## src/rtl/alu_op_sequencer.sv

```systemverilog
// Issue-side front end for the combinational ALU: decodes R-type requests,
// drives registered ALU inputs, samples the result and returns it with the tag.
module alu_op_sequencer #(
  parameter int WIDTH = 32,
  parameter int TAGW  = 4,
  parameter int CNTW  = 16
) (
  input  logic             clk,
  input  logic             rst_n,
  input  logic             req_valid,
  output logic             req_ready,
  input  logic [2:0]       req_funct3,
  input  logic             req_funct7b5,
  input  logic [WIDTH-1:0] req_rs1,
  input  logic [WIDTH-1:0] req_rs2,
  input  logic [TAGW-1:0]  req_tag,
  output logic [WIDTH-1:0] alu_operand1,
  output logic [WIDTH-1:0] alu_operand2,
  output logic [3:0]       alu_control,
  input  logic [WIDTH-1:0] alu_result,
  output logic             rsp_valid,
  input  logic             rsp_ready,
  output logic [WIDTH-1:0] rsp_result,
  output logic [TAGW-1:0]  rsp_tag,
  output logic             rsp_illegal,
  output logic [CNTW-1:0]  op_count
);

  localparam logic [1:0] IDLE = 2'd0;
  localparam logic [1:0] EXEC = 2'd1;
  localparam logic [1:0] RESP = 2'd2;

  logic [1:0] state_r;
  logic [3:0] code_s;
  logic       illegal_s;

  // Returns {illegal, alu_control}; unlisted combinations map to the 1111 code.
  function automatic logic [4:0] decode(input logic [2:0] funct3, input logic funct7b5);
    logic [4:0] res;
    case ({funct3, funct7b5})
      4'b0000: res = 5'b0_0000;
      4'b0001: res = 5'b0_0001;
      4'b1110: res = 5'b0_0010;
      4'b1100: res = 5'b0_0011;
      4'b1000: res = 5'b0_0100;
      4'b0100: res = 5'b0_0101;
      default: res = 5'b1_1111;
    endcase
    return res;
  endfunction

  assign {illegal_s, code_s} = decode(req_funct3, req_funct7b5);

  // Sequencing FSM; every output is a register owned by this block.
  always_ff @(posedge clk or negedge rst_n) begin
    if (!rst_n) begin
      state_r      <= IDLE;
      req_ready    <= 1'b1;
      rsp_valid    <= 1'b0;
      rsp_result   <= {WIDTH{1'b0}};
      rsp_tag      <= {TAGW{1'b0}};
      rsp_illegal  <= 1'b0;
      alu_operand1 <= {WIDTH{1'b0}};
      alu_operand2 <= {WIDTH{1'b0}};
      alu_control  <= 4'b1111;
      op_count     <= {CNTW{1'b0}};
    end else begin
      case (state_r)
        IDLE: begin
          if (req_valid) begin
            alu_operand1 <= req_rs1;
            alu_operand2 <= req_rs2;
            alu_control  <= code_s;
            rsp_tag      <= req_tag;
            rsp_illegal  <= illegal_s;
            req_ready    <= 1'b0;
            state_r      <= EXEC;
          end
        end
        EXEC: begin
          // Illegal requests never expose whatever the ALU makes of code 1111.
          rsp_result <= rsp_illegal ? {WIDTH{1'b0}} : alu_result;
          rsp_valid  <= 1'b1;
          state_r    <= RESP;
        end
        RESP: begin
          if (rsp_ready) begin
            rsp_valid <= 1'b0;
            req_ready <= 1'b1;
            op_count  <= op_count + {{(CNTW-1){1'b0}}, 1'b1};
            state_r   <= IDLE;
          end
        end
        default: begin
          rsp_valid <= 1'b0;
          req_ready <= 1'b1;
          state_r   <= IDLE;
        end
      endcase
    end
  end

endmodule

```

## config.mk

```make
export PLATFORM = asap7
export DESIGN_NAME = alu_op_sequencer
export DESIGN_NICKNAME = d
export VERILOG_FILES = /design/src/rtl/alu_op_sequencer.sv
export SDC_FILE = /design/constraint.sdc
export NUM_CORES = 1
export LEC_CHECK = 0
export BUFFER_PORTS_ARGS = -buffer_cell BUFx2_ASAP7_75t_R
export CAP_MARGIN = 0
export CELL_PAD_IN_SITES_DETAIL_PLACEMENT = 2
export CELL_PAD_IN_SITES_GLOBAL_PLACEMENT = 2
export CORE_MARGIN = 2.5
export CORE_UTILIZATION = 29
export CORNER = TC
export DETAILED_ROUTE_END_ITERATION = 8
export PLACE_DENSITY = 0.85
export SYNTH_ARGS = -nofsm -noshare
export SYNTH_HDL_FRONTEND = slang
export SYNTH_SLANG_ARGS = --single-unit
```

## constraint.sdc

```tcl
# times in ps, capacitances in fF
create_clock -name clk -period 270 [get_ports clk]
set_clock_uncertainty 5 [all_clocks]
set_input_delay 67.5 -clock clk [delete_from_list [all_inputs] [get_ports clk]]
set_output_delay 67.5 -clock clk [all_outputs]
set_load 2 [all_outputs]
```

Yosys cells after proc, flatten, opt, wreduce, memory -nomap -nowiden
Cells that the tools add are included.
{"block": "totals", "in_bits": 108, "word_cells": 39, "register_bits": 125}
{"block": "classes", "bitwise_logic": 2, "n_reduce_logical": 7, "muxes": 10, "add_sub_neg": 1, "n_eq_ne": 9}
{"operator": "2-to-1 mux 32 bit", "count": 1}
{"operator": "case mux 5 bit (6 select lines)", "count": 1}
{"operator": "adder 16 x 1 -> 16 bit, second input constant", "count": 1}
{"operator": "equality test 4 bit, second input constant", "count": 3}
{"operator": "AND reduction 2 bit", "count": 4}
{"operator": "case mux 1 bit (3 select lines)", "count": 2}
{"operator": "case mux 2 bit (3 select lines)", "count": 1}
{"operator": "equality test 4 x 1 -> 1 bit, second input constant", "count": 1}
{"operator": "equality test 4 x 3 -> 1 bit, second input constant", "count": 1}
{"operator": "logical NOT 4 bit", "count": 1}
{"operator": "2-to-1 mux 2 bit", "count": 2}
{"operator": "!= test 2 bit, second input constant", "count": 2}
{"operator": "2-to-1 mux 1 bit", "count": 3}
{"operator": "AND reduction 3 bit", "count": 1}
{"operator": "equality test 2 x 1 -> 1 bit, second input constant", "count": 1}
{"operator": "equality test 2 bit, second input constant", "count": 1}
{"operator": "logical NOT 2 bit", "count": 1}
{"operator": "NOT 1 bit", "count": 2}

Logic depth before layout (Yosys ltp)
Gate-level depths: netlist of the first run.
{"block": "logic_depth", "ltp_word": 3, "ltp_mapped": 7}

Worst setup path before layout of the first run
Ideal clock, no wire load.
{"block": "synth_path", "path_kind": "register -> register", "from": "register state_r[0]", "to": "register op_count[7]", "setup_slack_ps": 1.5, "required_ps": 238.0, "n_path_buf": 1, "arrival_ps": 236.5, "stages_incl_launch_ff": 6, "setup_time_ps": 27.0, "path_cell_list": "DFFASRHQNx1 > NAND2x2 > OR5x1 > BUFx6f > OR4x1 > XNOR2x1"}
{"block": "synth_via", "elab_chain_len": 2}
{"item": "from (decl)", "line_no": "33", "text": "logic [1:0] state_r;"}
{"item": "from (signal assigned)", "line_no": "57", "text": "state_r <= IDLE;"}
{"item": "from (signal assigned)", "line_no": "77", "text": "state_r <= EXEC;"}
{"item": "from (signal assigned)", "line_no": "84", "text": "state_r <= RESP;"}
{"item": "equality test 2 bit", "line_no": "68", "text": "case (state_r)"}
{"item": "AND reduction 2 bit (no source line)"}
{"item": "to (signal assigned)", "line_no": "66", "text": "op_count <= {CNTW{1'b0}};"}
{"item": "to (signal assigned)", "line_no": "90", "text": "op_count <= op_count + {{(CNTW-1){1'b0}}, 1'b1};"}
{"item": "to (decl)", "line_no": "26", "text": "output logic [CNTW-1:0] op_count"}
Every way passes these cells.
A chain may end at the register's enable or synchronous reset.

Worst setup path in the final report of the first run
{"block": "layout_path", "from": "register op_count[6]", "to": "register op_count[14]"}
{"block": "layout_via", "elab_chain_len": 1}
{"item": "adder 16 x 1 -> 16 bit", "line_no": "90"}
Every way passes these cells.

==> impl_metrics.tcl, run 1 <==
set metrics [dict create \
    dr.pass1.iters 3 \
    max_freq_ghz 3.65 \
    min_path_type "input pin to flop" \
    rows 60 \
    synth-simple-area-share_pct 15.5 \
    cts-buffers-inserted 17 \
    wl_per_cell_um 2.51 \
    coreArea_um2 269 \
    crit_fanout 4 \
    dp.cells 1014 \
    crit_type "flop to flop" \
    multi_input_comb_area_um2 24.9 \
    dpl.hpwl_um 2020 \
    drive_gt1_share_pct 44.2 \
    ys_warn_count 1 \
    final.setup.tns_ps -7.06 \
    synth_top_cell_by_area "DFFASRHQNx1" \
    rsz0062_at_grt "true" \
    power_mw 2.83 \
    synth_xor_area_share_pct 2.75 \
    fillers 1734 \
    cts.sinks 125 \
    finalMaxSlewViolations 0 \
    endpoint "op_count[14]$_DFFE_PN0P_" \
    io_pins 231 \
    holdPathStages 3 \
    crit_slowest_cell "DFFASRHQNx1" \
    irDropWorstVdd_mv 7.15 \
    ant_nets 0 \
    tightest_slew_ps 103 \
    power_density_mw_per_mm2 24600 \
    fin_crit_sh_pct 101 \
    drc 0 \
    cp.depth 5 \
    clk_transition_reported_paths_ps 17 \
    violations "negative setup slack" \
    crit_top_cell "OR5x1" \
    holdWs_ps 11.1 \
    ys_seq_elements 125 \
    grt_max_degree 72 \
    post-route-util_pct 42.9 \
    cap_viol_max_count 0 \
    timing.rr.start "op_count[6]$_DFFE_PN0P_" \
    cp.arrival_ps 335 \
    syn_inst 544 \
    clock_path_buffers 2 \
    initial_utilization_pct 29.8 \
    cts_root_buffer "BUFx4" \
    leakage_nw 87.4 \
    die_y_um 21.6 \
    r2r-end "op_count[14]$_DFFE_PN0P_" \
    ys_seq_area_share_pct 59.2 \
    path_buf_inv 1 \
    grt_pass1_vias 6342 \
    vias_per_cell 5.96 \
    drtIter0Drc 102 \
    netlist_area_um2 80.1 \
    cpPeakStageDelay_ps 61 \
    regArea_um2 47.4 \
    instances_no_fill 1079 \
    fp.dieArea_um2 467 \
    startpoint_type "flop" \
    portBuffers 230 \
    place_congestion 0.524 \
    grt_pass1_wl_um 3860 \
    r2r_slack_ps -4 \
    num_vias 6427 \
    cts_tree "built" \
    area_delta_synth_final_pct 43.9 \
    overflow 0 \
    synth_comb_area_leader "simple AND/OR/NAND/NOR gates" \
    track_usage_pct 6.81 \
    synth_fa_ha_area_share_pct 0.164 \
    worstSetupStartpoint "op_count[6]$_DFFE_PN0P_" \
    final_hold_viol_count 0 \
    worst_r2r_path_depth 5 \
    period_minus_slack_ps 274 \
    end_kind "flop" \
    clkLatencyLatePin_ps 84 \
    setup_viol 5 \
    final_common_cell "BUFx2" \
    synthTopCellsByArea "DFFASRHQNx1 59%, AO21x1 11%, AND2x2 8.2%" \
    status "finished with violations" \
    final_cell_mix "224 x BUFx2, 125 x DFFASRHQNx1, 125 x TIEHIx1, 113 x INVx1, 102 x AO21x1" \
    routed_wl_um 2710 \
    finalWorstSetupSlack_ps -3.60 \
    htree_levels 4 \
    fin_nets 1054 \
    synth_top_cell_area_share_pct 59.2 \
    die_w_um 21.6 \
    synth_cell_type_count 25 \
    syn_avg_cell_area_um2 0.147 \
    relSlewSlack_pct 67.7 \
    synth_compound_area_share_pct 12.7 \
    path_cells "BUFx3 > OR4x1 > OR5x1 > OR5x1 > XNOR2x1" \
    antenna_cells 0 \
    critPathRequiredTime_ps 331 \
    cp_top_family "simple AND/OR/NAND/NOR gates" \
]
cells by family after synthesis:
| family | Yosys count |
|---|---|
| xor gates and xnor gates | 13 |
| AOI/OAI and AO/OA | 113 |
| buffers and inverters | 156 |
| adders and majority gates | 1 |
| other | 1 |
| and+or+nand+nor | 135 |
| DFF | 125 |
worst min path at each step:
| stage | startpoint | endpoint | slack, ps |
|---|---|---|---|
| floorplan | rst_n | alu_control[0]$_DFFE_PN1P_ | 36 |
| global placement | alu_control[3]$_DFFE_PN1P_ | alu_control[3]$_DFFE_PN1P_ | 52 |
| detailed placement | alu_control[3]$_DFFE_PN1P_ | alu_control[3]$_DFFE_PN1P_ | 53 |
| CTS | rst_n | rsp_result[6]$_DFFE_PN0P_ | 5 |
| global route | alu_result[23] | rsp_result[23]$_DFFE_PN0P_ | 6 |
| finish | alu_result[9] | rsp_result[9]$_DFFE_PN0P_ | 11 |
through the flow:
step / cell area (um^2) / setup WS, ps
2_1_floorplan: 85.5 / 1.49
3_3_place_gp: 107 / -9.93
3_5_place_dp: 107 / -9.82
4_1_cts: 114 / -1.47
5_1_grt: 115 / -9.63
6_report: 115 / -3.60
Yosys cell counts:
master       count
NAND2x2          1
BUFx2           25
OR5x1            6
OR4x2            1
AOI21x1          1
AO21x1         102
XNOR2x1          8
OR4x1            7
NAND2x1          3
OR2x2            2
AND3x1          32
NAND3x2          1
TIEHIx1          1
OA211x2          1
XNOR2x2          5
OAI21x1          6
MAJx2            1
OR3x1            7
BUFx6f           1
AND2x2          75
BUFx3            3
OA21x2           3
INVx2            1
INVx1          126
DFFASRHQNx1    125
area by class of cell:
| cell class | count | share of cell area, % |
|---|---|---|
| flip-flops and latches | 125 | 41.1 |
| multi-input cells | 262 | 21.6 |
| repair buffers | 288 | 20.1 |
| inverters | 127 | 5.03 |
| tie cells | 125 | 4.74 |
| clock buffers | 21 | 3.55 |
| well taps | 120 | 3.03 |
| clock inverters | 11 | 0.873 |
worst register-to-register path: stages, from the launching register on:
cell,delay [ps]
DFFASRHQNx1,61
BUFx3,23
OR4x1,45
OR5x1,51
OR5x1,55
XNOR2x1,16
flip-flops by register name, summed over array words and instances (netlist names):
register	count
op_count	16
rsp_tag	4
rsp_result	32
rsp_valid	1
alu_control	4
state_r	2
rsp_illegal	1
alu_operand2	32
req_ready	1
alu_operand1	32
metal layers:
layer | vias up | global-route usage (%) | wire (um)
M1 | 2343 | - | -
M4 | 133 | 6.57 | 514
M5 | 2 | 3.13 | 192
M7 | - | 0 | 0
M2 | 3520 | 12.7 | 894
M6 | 0 | 0 | 0
M3 | 429 | 11.7 | 1110
where the power goes:
group	total [mW]	switching (mW)	leakage (nW)	internal, mW
logic	1.29	0.692	59.3	0.600
registers	0.957	0.0838	20.8	0.874
clock network	0.583	0.252	7.26	0.331
total	2.83	1.03	87.4	1.81
what timing repair did:
action | 4_1_cts | 5_1_grt
resized for setup | 25 | 5
hold endpoints to repair | 22 | 2
hold buffers | 1 | 1
cloned | 0 | 1
pin swaps | 1 | 3
setup endpoints to repair | 14 | 19
setup buffers | 16 | 15
Power figures use the tool's default switching activity.
==> inputs of run 2 (changes only) <==
Settings changed: PLACE_DENSITY 0.85 to 0.77, SKIP_LAST_GASP set to 1, TNS_END_PERCENT set to 50.
==> impl_metrics.tcl, run 2 (same netlist as run 1, synthesis figures left out) <==
set metrics [dict create \
    cts_root_buffer "BUFx4" \
    timing.rr.start "op_count[6]$_DFFE_PN0P_" \
    finalWorstSetupSlack_ps -3.66 \
    vias_per_cell 5.79 \
    rows 60 \
    cts-buffers-inserted 17 \
    grt_pass1_vias 6228 \
    critPathRequiredTime_ps 198 \
    die_w_um 21.6 \
    violations "negative setup slack" \
    place_congestion 0.511 \
    irDropWorstVdd_mv 6.66 \
    io_pins 231 \
    holdWs_ps 10.3 \
    dr_wl_m4_um 446 \
    hold-path-endpoint "rsp_result[12]$_DFFE_PN0P_" \
    wl_per_cell_um 2.38 \
    ant_nets 0 \
    drc 0 \
    final_area_um2 115 \
    setup_viol 4 \
    overflow 0 \
    routed_wl_um 2550 \
    crit_fanout 3 \
    wl_m2_um 890 \
    instances_no_fill 1068 \
    m3_length_um 996 \
    startpoint_type "flop" \
    min_path_type "input pin to flop" \
    worst_r2r_path_depth 5 \
    htree_levels 4 \
    cts.sinks 125 \
    coreArea_um2 269 \
    post-place-ws_ps -10.7 \
    relSlewSlack_pct 64.8 \
    initial_utilization_pct 29.8 \
    cp.arrival_ps 201 \
    area_delta_synth_final_pct 44.1 \
    portBuffers 230 \
    antenna_cells 0 \
    fillers 1727 \
    clk_transition_reported_paths_ps 17 \
    power_density_mw_per_mm2 24700 \
    holdPathStages 3 \
    fin_nets 1043 \
    tightest_slew_ps 113 \
    crit_type "flop to primary output" \
    multi_input_comb_area_um2 24.9 \
    period_minus_slack_ps 274 \
    top_regs "alu_operand1 x32, alu_operand2 x32, rsp_result x32" \
    rsz0062_at_grt "true" \
    r2r-end "op_count[14]$_DFFE_PN0P_" \
    dp.cells 1016 \
    finalMaxSlewViolations 0 \
    cts_tree "built" \
    clock_path_buffers 2 \
    num_vias 6182 \
    dr.pass1.iters 4 \
    hp-start "alu_result[12]" \
    status "finished with violations" \
    final_common_cell "BUFx2" \
    drtIter0Drc 154 \
    fin_crit_sh_pct 101 \
    max_freq_ghz 3.65 \
    post-route-util_pct 43.0 \
    place_area_um2 107 \
    dpl.hpwl_um 1980 \
    r2r_slack_ps -0.9 \
    grt_max_degree 72 \
    end_kind "primary output" \
    cap_viol_max_count 0 \
    regArea_um2 47.4 \
    grt_pass1_wl_um 3710 \
    leakage_nw 85.7 \
    drive_gt1_share_pct 43.2 \
    die_y_um 21.6 \
    fp.dieArea_um2 467 \
    track_usage_pct 6.55 \
    final_hold_viol_count 0 \
    final_cell_mix "223 x BUFx2, 125 x DFFASRHQNx1, 125 x TIEHIx1, 116 x INVx1, 102 x AO21x1" \
    clkLatencyLatePin_ps 84 \
]
## run 2: worst max-delay path, stage by stage, from the launching register on
cell,delay [ps]
DFFASRHQNx1,67
INVx1,23
BUFx2,26
## run 2: routing by layer
metal / share of wire [%] / up-vias / track usage [%]
M7: 0 / - / 0
M2: 35 / 3352 / 12.5
M3: 39 / 373 / 10.7
M6: 0 / 0 / 0
M1: - / 2322 / -
M5: 8.4 / 0 / 3.33
M4: 18 / 135 / 6.39
## run 2: layout make-up
| type | count | share of cell area, % |
|---|---|---|
| flip-flops and latches | 125 | 41.0 |
| clock buffers | 21 | 3.62 |
| tie cells | 125 | 4.74 |
| repair buffers | 277 | 19.3 |
| inverters | 127 | 4.99 |
| well taps | 120 | 3.03 |
| multi-input cells | 262 | 21.5 |
| clock inverters | 11 | 1.69 |
## run 2: repair_timing
item / 4_1_cts / 5_1_grt
setup buffers: 9 / 9
hold buffers: 1 / 1
resized for setup: 16 / 12
hold endpoints to repair: 19 / 1
pin swaps: 0 / 1
endpoints found under the setup margin: 13 / 21
## run 2: worst max path at each step
| stage | from | end | depth (start not counted) |
|---|---|---|---|
| finish | op_count[10]$_DFFE_PN0P_ | op_count[10] | 2 |
| global route | op_count[10]$_DFFE_PN0P_ | op_count[10] | 2 |
| CTS | op_count[10]$_DFFE_PN0P_ | op_count[10] | 2 |
| detailed placement | rsp_ready | op_count[8]$_DFFE_PN0P_ | 6 |
| global placement | rsp_ready | op_count[8]$_DFFE_PN0P_ | 6 |
| floorplan | state_r[0]$_DFFE_PN0P_ | op_count[7]$_DFFE_PN0P_ | 5 |
## run 2: power by group
part	switching [mW]	internal [mW]
Sequential	0.0792	0.873
Combinational	0.687	0.604
Clock	0.262	0.345
## run 2: per-stage QoR
step,setup TNS (ps),total power [mW]
after detailed placement,-29.8,2.24
after CTS,-58.4,2.87
after global routing,-128,2.98
final,-5.32,2.85
after global placement,-24.2,2.23
after floorplan,0,1.76
==> inputs of run 3 (changes only) <==
Settings changed: ABC_AREA set to 1, BUFFER_PORTS_ARGS -buffer_cell BUFx2_ASAP7_75t_R to -buffer_cell BUFx4_ASAP7_75t_R, SETUP_SLACK_MARGIN set to 40.0.
==> impl_metrics.tcl, run 3 <==
set metrics [dict create \
    cts_tree "built" \
    dr.pass1.iters 3 \
    finalWorstSetupSlack_ps 3.16 \
    die_y_um 21.9 \
    status "finished, final reports clean" \
    r2r_slack_ps 17 \
    dp.cells 1041 \
    routed_wl_um 3070 \
    drc 0 \
    cp.arrival_ps 194 \
    worst_r2r_path_depth 5 \
    fillers 1803 \
    r2r-end "alu_operand1[14]$_DFFE_PN0P_" \
    final_hold_viol_count 0 \
    synth_top_cell_area_share_pct 57.1 \
    end_kind "primary output" \
    final_common_cell "BUFx3" \
    rows 61 \
    overflow 0 \
    cts.sinks 125 \
    place_area_um2 115 \
    coreArea_um2 277 \
    post-place-ws_ps 14.2 \
    antenna_cells 0 \
    netlist_top_cells_count "136 x INVx1, 125 x DFFASRHQNx1, 105 x AO21x1" \
    ys_seq_elements 125 \
    syn_inst 573 \
    grt_pass1_vias 6916 \
    place_congestion 0.519 \
    track_usage_pct 6.96 \
    setup_viol 0 \
    tightest_slew_ps 143 \
    final.setup.tns_ps 0 \
    wl_per_cell_um 2.49 \
    num_vias 7146 \
    min_path_type "input pin to asynchronous set/reset pin" \
    instances_no_fill 1232 \
    synth_flop_cell "DFFASRHQNx1" \
    max_freq_ghz 3.75 \
    rsz0062_at_grt "true" \
    clkLatencyLatePin_ps 85 \
    htree_levels 4 \
    final_cell_mix "159 x BUFx3, 125 x DFFASRHQNx1, 125 x TIEHIx1, 121 x INVx1, 108 x BUFx4" \
    area_delta_synth_final_pct 67.4 \
    cap_viol_max_count 0 \
    grt_max_degree 54 \
    grt_pass1_wl_um 4110 \
    ant_nets 0 \
    power_density_mw_per_mm2 25100 \
    synthArstFlopShare_pct 100 \
    finalMaxSlewViolations 0 \
    crit_type "flop to primary output" \
    startpoint_type "flop" \
    fp.dieArea_um2 480 \
    syn_avg_cell_area_um2 0.145 \
    fin_nets 1205 \
    top_regs "alu_operand1 x32, alu_operand2 x32, rsp_result x32" \
    critPathRequiredTime_ps 198 \
    crit_fanout 2 \
    synth_cell_type_count 26 \
    clk_transition_reported_paths_ps 17 \
    holdWs_ps 4.96 \
    synth_top_cell_by_area "DFFASRHQNx1" \
    cts_root_buffer "BUFx4" \
    timing.rr.start "state_r[0]$_DFFE_PN0P_" \
    fin_crit_sh_pct 98.8 \
    relSlewSlack_pct 55.2 \
    initial_utilization_pct 29.9 \
    irDropWorstVdd_mv 6.88 \
    ys_warn_count 1 \
    drtIter0Drc 128 \
    die_w_um 21.9 \
    drive_gt1_share_pct 42.9 \
    period_minus_slack_ps 267 \
    cts-buffers-inserted 17 \
    dpl.hpwl_um 2060 \
    clock_path_buffers 2 \
    post-route-util_pct 50.0 \
    portBuffers 230 \
    power_mw 3.48 \
    vias_per_cell 5.80 \
    synth.most_common_cell "INVx1" \
    io_pins 231 \
    ys_seq_area_share_pct 57.1 \
    netlist_area_um2 82.9 \
    synthTopCellsByArea "DFFASRHQNx1 57%, AO21x1 11%, NOR2x1 9.1%" \
    leakage_nw 117 \
    final_area_um2 139 \
]
[run 3: cell types whose count changed in the layout (fill, tap and decap cells not counted), moves of 7 or more]
cell,change
NOR2x1,+83
BUFx3,+124
BUFx2,-220
NAND2x1,+15
BUFx4,+106
BUFx6f,+32
OR4x1,-7
BUFx4f,+85
INVx2,+8
XOR2x2,+8
AND2x2,-72
XNOR2x1,-8
[run 3: critical path, cell delays in order (launching register included)]
cell and delay [ps]:
DFFASRHQNx1 62, BUFx3 26, INVx2 8, BUFx6f 16
[run 3: per-layer routing]
layer | part of all wire [%] | vias to the layer above | global-route usage (%) | wire (um)
M1 | - | 2658 | - | -
M2 | 32 | 3956 | 12.7 | 995
M3 | 47 | 356 | 13.0 | 1450
M4 | 11 | 172 | 4.36 | 336
M5 | 9.4 | 4 | 4.48 | 289
M6 | 0 | 0 | 0 | 0
M7 | 0 | - | 0 | 0
[run 3: area by class of cell]
| cell class | count | area, um^2 | share of cell area [%] |
|---|---|---|---|
| Clock buffer | 20 | 3.69 | 2.66 |
| Clock inverter | 12 | 1.28 | 0.925 |
| Inverter | 137 | 6.23 | 4.49 |
| Multi-Input combinational cell | 285 | 27.5 | 19.8 |
| Sequential cell | 125 | 47.4 | 34.1 |
| Tap cell | 122 | 3.56 | 2.56 |
| Tie cell | 125 | 5.47 | 3.94 |
| Timing Repair Buffer | 406 | 43.6 | 31.4 |
[run 3: cells by family after synthesis]
logic type	count (synthesis)	synth area share (%)
compound gates	119	13.3
simple gates	158	17.8
xor+xnor	8	1.55
other cells	1	0.0528
flops	125	57.1
buf+inv	162	10.2
[run 3: where the power goes]
group          total [mW]  leakage, nW  switching (mW)  internal [mW]
registers           0.980         21.1           0.132          0.848
logic                1.95         89.4           0.845           1.10
clock network       0.553         6.67           0.253          0.300
[run 3: worst max path at each step]
stage,cells after the start,slack (ps),from,endpoint
6_report,3,3,op_count[0]$_DFFE_PN0P_,op_count[0]
5_1_grt,3,-7,op_count[0]$_DFFE_PN0P_,op_count[0]
4_1_cts,3,-4,op_count[0]$_DFFE_PN0P_,op_count[0]
3_5_place_dp,5,14,state_r[0]$_DFFE_PN0P_,op_count[9]$_DFFE_PN0P_
3_3_place_gp,5,18,state_r[0]$_DFFE_PN0P_,op_count[9]$_DFFE_PN0P_
2_1_floorplan,5,33,state_r[0]$_DFFE_PN0P_,op_count[9]$_DFFE_PN0P_
[run 3: repair_timing]
action | 4_1_cts | 5_1_grt
cloned | 0 | 3
gates resized for setup | 143 | 40
setup buffers | 96 | 59
endpoints found under the hold margin | 9 | 0
pin swaps | 0 | 6
endpoints found under the setup margin | 225 | 239
hold buffers | 1 | 0
